## config.mk

```make
export PLATFORM = ihp-sg13g2
export DESIGN_NAME = fa_bist
export DESIGN_NICKNAME = d
export VERILOG_FILES = /design/src/rtl/fa_bist_pkg.sv /design/src/rtl/fa_golden.sv /design/src/rtl/fa_bist.sv
export SDC_FILE = /design/constraint.sdc
export NUM_CORES = 1
export LEC_CHECK = 0
export BUFFER_PORTS_ARGS = -buffer_cell sg13g2_buf_4
export CAP_MARGIN = 20
export CORE_MARGIN = 20
export CORE_UTILIZATION = 47
export CTS_BUF_LIST = sg13g2_buf_4 sg13g2_buf_8 sg13g2_buf_16
export DETAILED_ROUTE_END_ITERATION = 6
export PLACE_DENSITY = 0.73
export SETUP_SLACK_MARGIN = 0.05
export SYNTH_ARGS = -nofsm -noshare
export SYNTH_HDL_FRONTEND = slang
export SYNTH_SLANG_ARGS = --single-unit
```

## constraint.sdc

```tcl
create_clock -name clk -period 1.3 [get_ports clk]
set_input_delay 0.325 -clock clk [delete_from_list [all_inputs] [get_ports clk]]
set_output_delay 0.325 -clock clk [all_outputs]
set_load 0.005 [all_outputs]
```

## src/rtl/fa_bist_pkg.sv

```systemverilog
// Shared state encoding, sweep constants and golden full-adder function for fa_bist.
// Imported by fa_golden and fa_bist.
package fa_bist_pkg;

  typedef enum logic [1:0] {IDLE, SETTLE, CHECK, DONE} state_t;

  localparam int         NUM_VEC  = 8;
  localparam logic [2:0] LAST_VEC = 3'd7;

  // Reference full adder: {a,b,c} in, {cout,sum} out.
  function automatic logic [1:0] fa_golden_fn(input logic [2:0] abc);
    logic x, y, z;
    {x, y, z} = abc;
    return {(x & y) | (x & z) | (y & z), x ^ y ^ z};
  endfunction

endpackage

```

## src/rtl/fa_golden.sv

```systemverilog
// Combinational reference adder giving the expected {cout,sum} for a stimulus vector.
// Zero latency; no flow control.
module fa_golden
  import fa_bist_pkg::*;
(
  input  logic [2:0] abc,
  output logic [1:0] exp_cs
);

  assign exp_cs = fa_golden_fn(abc);

endmodule

```

## src/rtl/fa_bist.sv

```systemverilog
// Self-test controller sweeping a one-bit full adder through all eight input vectors.
// Optional FA_BIST_CONT_EN: back-to-back sweeps while start stays high, errors accumulate.
module fa_bist
  import fa_bist_pkg::*;
#(
  parameter int SETTLE_CYCLES = 1,
  parameter int ERR_W         = 4
) (
  input  logic             clk,
  input  logic             rst,
  input  logic             start,
  output logic             a,
  output logic             b,
  output logic             c,
  input  logic             sum,
  input  logic             cout,
  output logic             busy,
  output logic             done,
  output logic             pass,
  output logic [ERR_W-1:0] err_cnt,
  output logic [2:0]       fail_vec,
  output logic             fail_seen
);

  localparam int         VW        = $clog2(NUM_VEC);
  localparam logic [3:0] SETTLE_LD = (SETTLE_CYCLES > 0) ? 4'(SETTLE_CYCLES - 1) : 4'd0;
  localparam state_t     VEC_ENTRY = (SETTLE_CYCLES == 0) ? CHECK : SETTLE;
`ifdef FA_BIST_CONT_EN
  // On a continuous restart the DONE cycle already presents vector 0,
  // so it stands in for that vector's first settle cycle.
  localparam logic [3:0] RESTART_LD    = (SETTLE_CYCLES > 1) ? 4'(SETTLE_CYCLES - 2) : 4'd0;
  localparam state_t     RESTART_ENTRY = (SETTLE_CYCLES > 1) ? SETTLE : CHECK;
`endif

  state_t           state_q, state_n;
  logic [VW-1:0]    vec_q, vec_n;
  logic [3:0]       cnt_q, cnt_n;
  logic [ERR_W-1:0] err_q, err_n;
  logic [2:0]       fvec_q, fvec_n;
  logic             fseen_q, fseen_n;
  logic             pass_q, pass_n;
  logic [1:0]       exp_cs;
  logic             mismatch;

  fa_golden u_golden (
    .abc    (vec_q),
    .exp_cs (exp_cs)
  );

  assign mismatch = (state_q == CHECK) && ({cout, sum} != exp_cs);

  always_ff @(posedge clk) begin
    if (rst) begin
      state_q <= IDLE;
      vec_q   <= '0;
      cnt_q   <= '0;
      err_q   <= '0;
      fvec_q  <= '0;
      fseen_q <= 1'b0;
      pass_q  <= 1'b0;
    end else begin
      state_q <= state_n;
      vec_q   <= vec_n;
      cnt_q   <= cnt_n;
      err_q   <= err_n;
      fvec_q  <= fvec_n;
      fseen_q <= fseen_n;
      pass_q  <= pass_n;
    end
  end

  always_comb begin
    state_n = state_q;
    vec_n   = vec_q;
    cnt_n   = cnt_q;
    err_n   = err_q;
    fvec_n  = fvec_q;
    fseen_n = fseen_q;
    pass_n  = pass_q;
    unique case (state_q)
      IDLE: begin
        vec_n = '0;
        if (start) begin
          err_n   = '0;
          fvec_n  = '0;
          fseen_n = 1'b0;
          pass_n  = 1'b0;
          cnt_n   = SETTLE_LD;
          state_n = VEC_ENTRY;
        end
      end
      SETTLE: begin
        if (cnt_q == 4'd0) state_n = CHECK;
        else               cnt_n   = cnt_q - 4'd1;
      end
      CHECK: begin
        if (mismatch) begin
          if (err_q != {ERR_W{1'b1}}) err_n = err_q + 1'b1;
          if (!fseen_q) begin
            fvec_n  = vec_q;
            fseen_n = 1'b1;
          end
        end
        if (vec_q == LAST_VEC) begin
          // The final vector's result must be folded into pass here.
          pass_n  = !(fseen_q || mismatch);
          vec_n   = '0;
          state_n = DONE;
        end else begin
          vec_n   = vec_q + 1'b1;
          cnt_n   = SETTLE_LD;
          state_n = VEC_ENTRY;
        end
      end
      DONE: begin
        vec_n   = '0;
        state_n = IDLE;
`ifdef FA_BIST_CONT_EN
        if (start) begin
          cnt_n   = RESTART_LD;
          state_n = RESTART_ENTRY;
        end
`endif
      end
      default: state_n = IDLE;
    endcase
  end

  assign {a, b, c}  = vec_q;
  assign busy       = (state_q == SETTLE) || (state_q == CHECK);
  assign done       = (state_q == DONE);
  assign pass       = pass_q;
  assign err_cnt    = err_q;
  assign fail_vec   = fvec_q;
  assign fail_seen  = fseen_q;

endmodule

```

After elaboration in Yosys (flattened, before gate mapping)
Cells that the tools add are included.
- add/sub/neg operators: 3
- equality and inequality tests: 14
- multiplexer cells: 22
- bitwise gates (word level): 7
- reductions and logical operators: 16
- operators with widths (kind ; count):
    4-bit two-way mux ; 5
    3-bit two-way mux ; 4
    2-bit != test, second input constant ; 6
    3-bit case mux with 2 select lines ; 2
    4-bit case mux with 3 select lines ; 1
    4-bit AND reduction ; 3
    2-bit case mux with 4 select lines ; 1
    4-bit case mux with 2 select lines ; 1
    2-bit two-way mux ; 3
    3-bit AND reduction ; 2
    4-bit by 1-bit adder with 4-bit output, second input constant ; 1
    2-bit equality test, second input constant ; 2
    4-bit zero test ; 1
    2-bit by 1-bit != test with 1-bit output, second input constant ; 2
    4-bit != test, second input constant ; 1
    1-bit case mux with 2 select lines ; 2
    2-bit nonzero test ; 2
    4-bit by 1-bit subtractor with 4-bit output, second input constant ; 1
    3-bit by 1-bit adder with 3-bit output, second input constant ; 1
    1-bit bitwise AND ; 3
    3-bit equality test, second input constant ; 1
    1-bit two-way mux ; 3
    3-bit nonzero test ; 1
    2-bit by 1-bit equality test with 1-bit output, second input constant ; 1
    9 further kinds ; 12
- bits in registers: 18
- output and inout port bits: 14
- word-level logic and storage cells: 69

Depth between registers and ports, before layout
Gate-level depths: netlist of run 1.
- depth in word-level cells: 9
- depth in mapped cells: 7

By module
From an unflattened synthesis of run 1, not the netlist that was laid out.
- cell total of the unflattened synthesis: 118
- area, all modules: 1861.4 µm²
- modules (own cells, without submodules) (module ; times used ; cells each ; area each (µm²) ; seq. area each (µm²)):
    fa_bist ; 1 ; 113 ; 1808.8 ; 881.8
    fa_golden ; 1 ; 5 ; 52.6 ; 0.0

Least setup slack after synthesis of run 1
Ideal clock, no wire load.
- path type: input-to-reg
- from: input cout
- to: register pass_q, in the netlist pass
- arrival time: 0.958 ns
- required time: 1.174 ns
- setup slack: 0.216 ns
- stages: 6
- cells stage by stage: or2_1 > o21ai_1 > a22oi_1 > buf_2 > or4_1 > a21oi_1
- cells in the longest elaborated chain, start to end: 6
- RTL lines (what ; line ; RTL):
    start, declared ; fa_bist.sv:16 ; input logic cout,
    2-bit != test ; fa_bist.sv:50 ; assign mismatch = (state_q == CHECK) && ({cout, sum} != exp_cs);
    1-bit logical AND ; fa_bist.sv:50 ;
    1-bit logical OR ; fa_bist.sv:106 ; pass_n = !(fseen_q || mismatch);
    1-bit zero test ; fa_bist.sv:106 ;
    1-bit two-way mux ; fa_bist.sv:104 ; if (vec_q == LAST_VEC) begin
    1-bit case mux with 2 select lines ; fa_bist.sv:80 ; unique case (state_q)
    end signal, assigned ; fa_bist.sv:68 ; pass_q <= pass_n;
    end, declared ; fa_bist.sv:41 ; logic pass_q, pass_n;
Every way passes these cells. The select of a mux whose other input is x is not followed.
A chain may end at the register's enable or synchronous reset.

Worst setup path after layout of run 1
- from: register vec_q[2]
- to: register fvec_q[1], in the netlist fail_vec[1]
- cells in the longest elaborated chain, start to end: 7
- RTL lines (what ; line ; RTL):
    start, declared ; fa_bist.sv:36 ; logic [VW-1:0] vec_q, vec_n;
    start signal, assigned ; fa_bist.sv:63 ; vec_q <= vec_n;
    1-bit bitwise AND ; fa_bist_pkg.sv:14 ; return {(x & y) | (x & z) | (y & z), x ^ y ^ z};
    1-bit bitwise OR (2 in a row) ; fa_bist_pkg.sv:14 ;
    2-bit != test (*) ; fa_bist.sv:50 ;
    1-bit logical AND (*) ; fa_bist.sv:50 ;
    2-bit != test (no source line) (*) ; - ;
    4-bit AND reduction (no source line) (*) ; - ;
    end signal, assigned ; fa_bist.sv:66 ; fvec_q <= fvec_n;
    end, declared ; fa_bist.sv:39 ; logic [2:0] fvec_q, fvec_n;
Mark *: on every way between the ends. The rest lies on a longest branch, timed or not.

==> run_results.csv, run 1 <==
group,metric,value,unit
global_routing,routing_usage_on_metal4,0,%
floorplan,coreArea,3570,um2
outcome,result_of_the_run,"finished clean",
sta,postLayoutSetupSlackWorst,0.148,ns
pwr,powerDensity,499,nW/um2
critical_path,critPathCaptureType,"flip-flop",
pwr,pwr-share-seq,67.1,%
global_routing,grt_first_pass_wirelength,5460,um
floorplan,start_util,52.5,%
floorplan,chipWidth,103,um
floorplan,num_tap_cells,0,
sta,setup_viol,0,
sta,finClkSkew,0.00430,ns
logic_synthesis,synth_cells,116,
drt,detail_route.wl_per_cell,21.5,um
global_routing,grt.busiest_layer,"Metal2",
pwr,net-switching-power,0.205,mW
clocking,cts.root.buffer_cell,"sg13g2_buf_4",
final_layout,drive_gt1_share,18.2,%
logic_synthesis,ys_types,31,
critical_path,worstReg2RegStart,"vec_q[2]$_SDFFE_PP0P_",
critical_path,worstPathCellList,"or2_1 -> o21ai_1 -> a221oi_1 -> o21ai_1 -> a21o_1",
drt,vias_per_cell,5.74,
sta,fanout_violations,0,
critical_path,slowest_delay,0.27,ns
drt,drt_drc_violations_left,0,
critical_path,cp_max_fo,8,
clocking,clk_pin_slew_worst_paths,0.04,ns
critical_path,criticalPathCategory,"flip-flop to flip-flop",
sta,worst_slew_margin_rel,89.9,%
logic_synthesis,netlist_area_before_placement,1870,um2
clocking,post_cts.repair.setup_buffers,0,
sta,min_period,1.15,ns
floorplan,design.die.area,10600,um2
critical_path,slowest_stage,"sg13g2_dfrbpq_1",
sta,final-max-slew-violation-count,0,
critical_path,crit_buf_inv,0,
place,place.gp.congestion,0.481,
critical_path,start_kind,"flip-flop",
final_layout,area_growth,26.1,%
global_routing,grt.metal3_usage,7.49,%
logic_synthesis,part_of_the_yosys_area_used_for_sequential_elements,47.1,%
final_layout,fillerInstances,185,
clocking,tritoncts,"done",
clocking,clk-insertion-delay-late,0.19,ns
sta,worst_hold_slack,0.300,ns
place,dp_worst_setup_slack,0.00752,ns
sta,timing_hold_violations_final,0,
critical_path,setup.worst_path.start,"vec_q[2]$_SDFFE_PP0P_",
global_routing,globalRoute.totalOverflow,0,
clocking,cts-resized-gates,0,
floorplan,dieHeight,103,um
place,placement.io_buffers,18,
pwr,cellInternalPower,0.970,mW
logic_synthesis,synth.yosys.warnings,1,
clocking,ctsLongestPathBuffers,2,
logic_synthesis,post-synth-top-area-cell,"sg13g2_dfrbpq_1",
pwr,cellLeakagePower,87.9,nW
pwr,vdd_drop_max,3030,uV
critical_path,critical_path.top_delay_family,"compound AO/OA/AOI/OAI gates",
floorplan,top_level_ports,19,
clocking,ctsHtreeMaxLevel,2,
sta,slew_at_the_pin_with_the_worst_max_slew_slack,0.254,ns
global_routing,gr-usage-metal2,12.9,%
drt,antenna_left,0,
critical_path,critical_path.most_common_cell,"sg13g2_o21ai_1",
clocking,tritoncts_num_sinks,18,
drt,route.final.wire_length,3550,um
sta,period_utilization,88.6,%
floorplan,cell_rows,15,
logic_synthesis,ys_dominant_reg_cell,"sg13g2_dfrbpq_1",
sta,tns,0,ns
pwr,combinationalPowerShare,9.1,%
sta,achievable-frequency,868,MHz
global_routing,globalRouteTotalUtil,4.91,%
clocking,cts_hold_buf,0,
critical_path,required_worst_endpoint,1.37,ns
pwr,sw_share,17.5,%
final_layout,nNetsFinal,170,
worst_hold_path,worst_hold_path_type,"flip-flop to flip-flop",
critical_path,critPathArrivalTime,1.23,ns
global_routing,grt_start_max_net_pins,9,
run,max_cap_violations,0,
logic_synthesis,synth_area_leaders,"sg13g2_dfrbpq_1 47%, sg13g2_a21oi_1 6.8%, sg13g2_a21o_1 4.8%",
drt,overall_via_count_from_detail_route,947,
logic_synthesis,yosys.area.top_type_share,47.1,%
sta,grt_setup_unrepaired,"no",
drt,detailedRoute.firstPassIterationCount,4,
final_layout,antenna_cells,0,
global_routing,first_global_vias,887,
global_routing,antenna_violations_before_repair,0,
drt,drt_first_iter_violations,82,
logic_synthesis,yosys_register_bits,18,
worst_hold_path,min-delay-start,"pass$_SDFFE_PP0P_",
pwr,power.clock.fraction,23.7,%
logic_synthesis,synthesis.area_per_instance,16.1,um2
place,place.detailed.hpwl,2760,um
clocking,cts-buffers-inserted,5,
-- cell type report --
| cell class | count | area [um2] | area share, % |
|---|---|---|---|
| clock inverter | 2 | 10.9 | 0.462 |
| clock buffer | 5 | 72.6 | 3.08 |
| tie | 18 | 131 | 5.54 |
| sequential | 18 | 882 | 37.4 |
| inverter | 7 | 39.9 | 1.69 |
| timing repair buffer | 29 | 345 | 14.6 |
| multi-input combinational | 86 | 878 | 37.2 |
-- path summary, 6_finish.rpt --
kind / endpoint / slack (ns) / depth (start not counted)
worst max-delay path: fail_vec[1]$_SDFFE_PP0P_ / 0.15 / 5
worst min-delay path: pass$_SDFFE_PP0P_ / 0.30 / 2
worst max register to register: fail_vec[1]$_SDFFE_PP0P_ / 0.15 / 5
worst min register to register: pass$_SDFFE_PP0P_ / 0.30 / 2
-- routing by layer --
metal   wire, um  vias up
Metal1         -      504
Metal2      1850      415
Metal3      1550       28
Metal4       147        0
Metal5         0        -
-- per-stage QoR --
stage | instance area, um2 | cells | total power [mW] | util [%]
4_1_cts | 2330 | 162 | 1.18 | 65.4
3_5_place_dp | 2250 | 155 | 0.902 | 63.1
5_1_grt | 2360 | 165 | 1.22 | 66.2
3_3_place_gp | 2250 | 155 | 0.898 | 63.1
6_report | 2360 | 165 | 1.18 | 66.2
2_1_floorplan | 1990 | 133 | 0.855 | -
-- cell usage in the layout (no fill, tap or decap), drive strengths merged, types with 6 or more instances in the layout --
cell / Yosys / layout
o21ai: 8 / 8
nor2: 10 / 10
and3: 6 / 6
a21oi: 14 / 14
buf: 4 / 34
dfrbpq: 18 / 18
nand2: 6 / 6
nand2b: 7 / 7
inv: 7 / 9
a21o: 7 / 7
tiehi: 1 / 18
-- worst reg2reg max path, stage delays in order (launching register included) --
cell,delay [ns]
sg13g2_dfrbpq_1,0.27
sg13g2_or2_1,0.12
sg13g2_o21ai_1,0.07
sg13g2_a221oi_1,0.26
sg13g2_o21ai_1,0.16
sg13g2_a21o_1,0.14
-- power groups by stage --
stage	registers, mW	logic, mW	clock network (mW)
2_1_floorplan	0.794	0.0608	0
3_3_place_gp	0.797	0.101	0
3_5_place_dp	0.799	0.103	0
4_1_cts	0.790	0.104	0.290
5_1_grt	0.792	0.120	0.313
6_report	0.790	0.107	0.279
-- cells by family (layout without fill, tap and decap cells) --
| logic type | after synthesis | count (layout) | share of synthesized area, % |
|---|---|---|---|
| XOR/XNOR | 3 | 3 | 2.33 |
| AO/OA/AOI/OAI | 34 | 34 | 18.7 |
| other | 1 | 18 | 0.388 |
| buffers and inverters | 11 | 43 | 5.53 |
| flip-flops | 18 | 18 | 47.1 |
| AND/OR/NAND/NOR | 49 | 49 | 25.9 |
-- cell usage after synthesis (3+ instances only) --
master / n
sg13g2_a21oi_1: 14
sg13g2_and3_1: 6
sg13g2_a22oi_1: 3
sg13g2_inv_1: 6
sg13g2_nor4_1: 4
sg13g2_a21o_1: 7
sg13g2_nor2_1: 10
sg13g2_nand2b_1: 6
sg13g2_o21ai_1: 8
sg13g2_dfrbpq_1: 18
sg13g2_nor3_1: 3
sg13g2_nand2_1: 6
-- flip-flops by register name (all words and copies together) (netlist names) --
signal / count
err_cnt: 4
pass: 1
vec_q: 3
cnt_q: 4
fail_seen: 1
fail_vec: 3
state_q: 2
Power figures use the tool's default switching activity.
==> run 2: changes to the inputs <==
--- a/config.mk
+++ b/config.mk
@@ -5,6 +5,7 @@
 export SDC_FILE = /design/constraint.sdc
 export NUM_CORES = 1
 export LEC_CHECK = 0
+export ABC_AREA = 1
 export BUFFER_PORTS_ARGS = -buffer_cell sg13g2_buf_4
 export CAP_MARGIN = 20
 export CORE_MARGIN = 20
==> run_results.csv, run 2 <==
group,metric,value,unit
drt,detail_route.wl_per_cell,17.1,um
global_routing,globalRouteTotalUtil,4.31,%
drt,wl_metal3,1280,um
worst_hold_path,timing.hold.worst_path_depth,2,
place,dp_worst_setup_slack,0.101,ns
pwr,powerDensity,576,nW/um2
pwr,combinationalPowerShare,19.3,%
final_layout,post_layout_instance_area,2430,um2
critical_path,rrSetupSlack,0.16,ns
clocking,clk_pin_slew_worst_paths,0.04,ns
pwr,post-layout-total-power,1.40,mW
logic_synthesis,ys_dominant_reg_cell,"sg13g2_dfrbpq_1",
clocking,tritoncts,"done",
final_layout,area_growth,27.0,%
final_layout,antenna_cells,0,
sta,grt_setup_unrepaired,"no",
floorplan,coreArea,3830,um2
logic_synthesis,synthMostInstantiatedCell,"sg13g2_nand2_1",
global_routing,first_global_vias,866,
logic_synthesis,ys_types,23,
critical_path,r2r_end,"fail_vec[1]$_SDFFE_PP0P_",
floorplan,num_tap_cells,0,
drt,metal4RoutedLength,63,um
final_layout,most_frequent_cells_in_the_layout,"30 x sg13g2_nand2_1, 23 x sg13g2_buf_4, 18 x sg13g2_dfrbpq_1, 18 x sg13g2_tiehi, 17 x sg13g2_inv_1",
critical_path,critPathArrivalTime,0.84,ns
worst_hold_path,min-delay-start,"fail_vec[0]$_SDFFE_PP0P_",
clocking,ctsHtreeMaxLevel,2,
sta,setup_viol,0,
sta,achievable-frequency,862,MHz
critical_path,critical_path.most_common_cell,"sg13g2_inv_1",
pwr,cellLeakagePower,97.5,nW
logic_synthesis,yosys_register_bits,18,
clocking,ctsLongestPathBuffers,2,
critical_path,required_worst_endpoint,0.98,ns
final_layout,layout.cells.most_common,"sg13g2_nand2_1",
clocking,cts.root.buffer_cell,"sg13g2_buf_4",
drt,route.final.wire_length,3160,um
logic_synthesis,yosys.area.top_type_share,46.1,%
logic_synthesis,synth_area_leaders,"sg13g2_dfrbpq_1 46%, sg13g2_nand2_1 11%, sg13g2_a21oi_1 6.6%",
drt,antenna_left,0,
sta,worst_slew_margin_rel,89.3,%
outcome,result_of_the_run,"finished clean",
logic_synthesis,post-synth-top-area-cell,"sg13g2_dfrbpq_1",
sta,final-max-slew-violation-count,0,
floorplan,chipWidth,104,um
logic_synthesis,synth.top_cells.by_count,"30 x sg13g2_nand2_1, 18 x sg13g2_dfrbpq_1, 16 x sg13g2_inv_1",
global_routing,grt_first_pass_wirelength,5000,um
critical_path,cp_max_fo,6,
pwr,power.clock.fraction,19.3,%
pwr,cellInternalPower,1.10,mW
sta,tns,0,ns
logic_synthesis,synth_cells,138,
clocking,cts-buffers-inserted,5,
critical_path,setup.worst_path.start,"state_q[1]$_SDFFE_PP0P_",
critical_path,criticalPathCategory,"flip-flop to output pin",
sta,worst_hold_slack,0.293,ns
sta,slew_at_the_pin_with_the_worst_max_slew_slack,0.269,ns
drt,wirelength_metal2,1820,um
critical_path,critPathCaptureType,"output pin",
final_layout,drive_gt1_share,21.2,%
sta,postLayoutSetupSlackWorst,0.140,ns
drt,vias_per_cell,5.05,
drt,detailedRoute.firstPassIterationCount,4,
critical_path,worst_r2r_path_depth,7,
floorplan,cell_rows,16,
drt,drt_first_iter_violations,46,
sta,min_period,1.16,ns
logic_synthesis,synthesis.area_per_instance,13.9,um2
run,max_cap_violations,0,
final_layout,multi_input_comb_area,920,um2
pwr,pwr-share-seq,61.4,%
pwr,net-switching-power,0.301,mW
critical_path,worstPathCellList,"inv_1 -> nor2_2 -> inv_1 -> nand2_1 -> buf_4",
global_routing,globalRoute.totalOverflow,0,
critical_path,slowest_stage,"sg13g2_dfrbpq_1",
clocking,tritoncts_num_sinks,18,
critical_path,worstReg2RegStart,"state_q[1]$_SDFFE_PP0P_",
final_layout,seq_area,882,um2
global_routing,antenna_violations_before_repair,0,
floorplan,top_level_ports,19,
worst_hold_path,worst_hold_path_type,"flip-flop to flip-flop",
drt,drt_drc_violations_left,0,
final_layout,fillerInstances,212,
sta,period_utilization,89.3,%
sta,fanout_violations,0,
global_routing,grt_start_max_net_pins,9,
critical_path,slowest_delay,0.22,ns
final_layout,nNetsFinal,189,
sta,finClkSkew,0.00235,ns
sta,timing_hold_violations_final,0,
logic_synthesis,part_of_the_yosys_area_used_for_sequential_elements,46.1,%
pwr,sw_share,21.5,%
place,place.detailed.hpwl,2450,um
pwr,vdd_drop_max,4120,uV
clocking,clk-insertion-delay-late,0.18,ns
drt,overall_via_count_from_detail_route,929,
place,placement.io_buffers,18,
floorplan,start_util,49.9,%
floorplan,dieHeight,104,um
logic_synthesis,netlist_area_before_placement,1910,um2
place,place.gp.congestion,0.471,
floorplan,design.die.area,10800,um2
worst_hold_path,min_to,"fail_vec[0]$_SDFFE_PP0P_",
critical_path,start_kind,"flip-flop",
place,post_dp_cell_area,2310,um2
logic_synthesis,synth.yosys.warnings,1,
-- run 2: worst max-delay path by stage --
stage,end,depth (start not counted)
3_5_place_dp,fail_vec[2]$_SDFFE_PP0P_,8
3_3_place_gp,fail_vec[2]$_SDFFE_PP0P_,8
5_1_grt,busy,5
6_report,busy,5
2_1_floorplan,fail_vec[2]$_SDFFE_PP0P_,6
4_1_cts,fail_vec[2]$_SDFFE_PP0P_,8
-- run 2: final cells by class --
class                           count  area share [%]
Clock buffer                        5            2.99
Clock inverter                      2           0.448
Inverter                           17            4.11
Multi-Input combinational cell    101            37.9
Sequential cell                    18            36.3
Tie cell                           18            5.38
Timing Repair Buffer               23            12.9
-- run 2: what timing repair did --
action,CTS,global route
hold buffers,0,0
setup endpoints to repair,1,4
gates resized for setup,1,1
pin swaps,0,2
setup buffers,0,2
-- run 2: kinds of logic after synthesis --
family,count (synthesis),synth area share [%]
and+or+nand+nor,74,32.7
AOI/OAI and AO/OA,21,10.6
DFF,18,46.1
buffers and inverters,18,5.60
xor gates and xnor gates,6,4.55
other,1,0.380
-- run 2: metal layers --
layer	up-vias	GRT usage [%]
Metal4	2	0
Metal2	383	11.6
Metal5	-	0
Metal3	11	6.39
Metal1	533	-
-- run 2: critical path, delay by kind of cell (launching register included) --
family	cells	cell delay, ns
buffers and inverters	3	0.25
flip-flops	1	0.22
AND/OR/NAND/NOR	2	0.18
-- run 2: power by group through the flow --
stage / clock network, mW / registers, mW / logic, mW
after global routing: 0.298 / 0.862 / 0.304
after detailed placement: 0 / 0.866 / 0.257
after floorplan: 0 / 0.860 / 0.174
final: 0.270 / 0.858 / 0.270
after CTS: 0.277 / 0.858 / 0.260
after global placement: 0 / 0.866 / 0.252
-- run 2: through the flow --
step                      utilization, %  std cells
final                               63.4        184
after global routing                63.4        184
after CTS                           62.5        182
after detailed placement            60.3        175
after global placement              60.3        175
after floorplan                        -        155
==> run 3: changes to the inputs <==
--- a/config.mk
+++ b/config.mk
@@ -8,11 +8,12 @@
 export ABC_AREA = 1
 export BUFFER_PORTS_ARGS = -buffer_cell sg13g2_buf_4
 export CAP_MARGIN = 20
-export CORE_MARGIN = 20
+export CORE_MARGIN = 17
 export CORE_UTILIZATION = 47
 export CTS_BUF_LIST = sg13g2_buf_4 sg13g2_buf_8 sg13g2_buf_16
 export DETAILED_ROUTE_END_ITERATION = 6
 export PLACE_DENSITY = 0.73
+export REMOVE_ABC_BUFFERS = 1
 export SETUP_SLACK_MARGIN = 0.05
 export SYNTH_ARGS = -nofsm -noshare
 export SYNTH_HDL_FRONTEND = slang
==> run_results.csv, run 3 (synthesis gave the netlist of run 2 again) <==
group,metric,value,unit
final_layout,layout.cells.most_common,"sg13g2_nand2_1",
global_routing,globalRouteTotalUtil,5.46,%
sta,finClkSkew,0.00449,ns
critical_path,critPathArrivalTime,0.81,ns
drt,detail_route.wl_per_cell,17.5,um
final_layout,post_layout_instance_area,2440,um2
drt,vias_per_cell,5.16,
floorplan,start_util,49.9,%
critical_path,required_worst_endpoint,0.98,ns
floorplan,coreArea,3830,um2
critical_path,crit_buf_inv,4,
floorplan,design.die.area,9560,um2
global_routing,first_global_vias,952,
clocking,cts.root.buffer_cell,"sg13g2_buf_4",
place,place.gp.congestion,0.472,
place,post_dp_cell_area,2320,um2
pwr,powerDensity,574,nW/um2
sta,min_period,1.14,ns
floorplan,dieHeight,97.8,um
critical_path,critical_path.top_delay_family,"buffers and inverters",
sta,postLayoutSetupSlackWorst,0.163,ns
floorplan,cell_rows,16,
critical_path,criticalPathCategory,"flip-flop to output pin",
outcome,result_of_the_run,"finished clean",
sta,final-max-slew-violation-count,0,
floorplan,top_level_ports,19,
final_layout,nNetsFinal,192,
clocking,cts-buffers-inserted,5,
global_routing,grt_first_pass_wirelength,5490,um
sta,slew_at_the_pin_with_the_worst_max_slew_slack,0.221,ns
run,max_cap_violations,0,
critical_path,cp_max_fo,5,
clocking,tritoncts,"done",
final_layout,drive_gt1_share,23.0,%
final_layout,non_filler_cells_final,187,
drt,antenna_left,0,
drt,overall_via_count_from_detail_route,964,
sta,grt_setup_unrepaired,"no",
clocking,clk_pin_slew_worst_paths,0.04,ns
sta,worst_slew_margin_rel,91.2,%
clocking,clk-insertion-delay-late,0.19,ns
sta,setup_viol,0,
final_layout,fillerInstances,213,
place,numPlacedInstances,177,
critical_path,slowest_delay,0.21,ns
floorplan,chipWidth,97.8,um
place,place.detailed.hpwl,2570,um
global_routing,globalRoute.totalOverflow,0,
critical_path,slowest_stage,"sg13g2_dfrbpq_2",
drt,detailedRoute.firstPassIterationCount,4,
floorplan,num_tap_cells,0,
clocking,tritoncts_num_sinks,18,
final_layout,most_frequent_cells_in_the_layout,"30 x sg13g2_nand2_1, 23 x sg13g2_buf_4, 18 x sg13g2_inv_1, 18 x sg13g2_tiehi",
sta,achievable-frequency,879,MHz
sta,fanout_violations,0,
worst_hold_path,worst_hold_path_type,"flip-flop to flip-flop",
drt,drt_first_iter_violations,35,
critical_path,worstPathCellList,"inv_1 -> nor2_2 -> buf_2 -> inv_1 -> nand2_1 -> buf_4",
global_routing,antenna_violations_before_repair,0,
sta,timing_hold_violations_final,0,
critical_path,critPathCaptureType,"output pin",
global_routing,grt_start_max_net_pins,9,
sta,period_utilization,87.5,%
critical_path,start_kind,"flip-flop",
place,placement.io_buffers,18,
sta,tns,0,ns
place,dp_worst_setup_slack,0.0956,ns
pwr,vdd_drop_max,3690,uV
pwr,cellLeakagePower,98.4,nW
clocking,ctsLongestPathBuffers,2,
final_layout,antenna_cells,0,
critical_path,critical_path.most_common_cell,"sg13g2_inv_1",
drt,route.final.wire_length,3280,um
final_layout,post-route-util,63.8,%
final_layout,area_growth,27.8,%
drt,drt_drc_violations_left,0,
clocking,ctsHtreeMaxLevel,2,
## run 3: changes by cell type in the layout (fill, tap and decap cells not counted), moves of 2 or more
cell,previous run,this run
sg13g2_dfrbpq_2,0,4
sg13g2_buf_1,4,6
sg13g2_buf_2,0,2
sg13g2_dfrbpq_1,18,14
## run 3: path summary, 6_finish.rpt
| path | start | endpoint | slack, ns | depth (start not counted) |
|---|---|---|---|---|
| max | state_q[1]$_SDFFE_PP0P_ | busy | 0.16 | 6 |
| min | fail_vec[0]$_SDFFE_PP0P_ | fail_vec[0]$_SDFFE_PP0P_ | 0.29 | 2 |
| min reg2reg | fail_vec[0]$_SDFFE_PP0P_ | fail_vec[0]$_SDFFE_PP0P_ | 0.29 | 2 |
| max reg2reg | state_q[1]$_SDFFE_PP0P_ | cnt_q[1]$_SDFFE_PP0P_ | 0.17 | 9 |
## run 3: metrics by stage
stage | hold slack (ns) | power, mW
2_1_floorplan | 0.274 | 1.03
3_3_place_gp | 0.290 | 1.12
4_1_cts | 0.294 | 1.41
5_1_grt | 0.289 | 1.48
6_report | 0.293 | 1.40
3_5_place_dp | 0.283 | 1.13
## run 3: layer usage
metal	vias up	wire (um)	GRT usage, %
Metal5	-	0	0
Metal4	0	141	0
Metal3	29	1450	8.98
Metal2	397	1690	13.4
Metal1	538	-	-
## run 3: worst reg2reg max path, stage by stage, from the launching register on
cell,delay (ns)
sg13g2_dfrbpq_2,0.21
sg13g2_inv_1,0.06
sg13g2_nor2_2,0.07
sg13g2_buf_1,0.13
sg13g2_nand4_1,0.18
sg13g2_nand2_2,0.12
sg13g2_inv_4,0.05
sg13g2_a21oi_2,0.07
sg13g2_nand2_1,0.05
sg13g2_nor2_1,0.06
## run 3: layout make-up
type | instances | area [um2] | area share [%]
Clock inverter | 2 | 10.9 | 0.445
Sequential cell | 18 | 889 | 36.4
Multi-Input combinational cell | 101 | 920 | 37.6
Clock buffer | 5 | 72.6 | 2.97
Timing Repair Buffer | 26 | 323 | 13.2
Inverter | 17 | 98.0 | 4.01
Tie cell | 18 | 131 | 5.35
## run 3: power breakdown
group	internal, mW	total, mW	switching [mW]
clock	0.146	0.275	0.129
sequential	0.826	0.861	0.0344
combinational	0.124	0.268	0.143
## run 3: timing repair
action,in CTS,in global routing
setup buffers,1,2
gates resized for setup,1,6
pin swaps,1,0
setup endpoints to repair,1,7
hold endpoints to repair,0,0
hold buffers,0,0
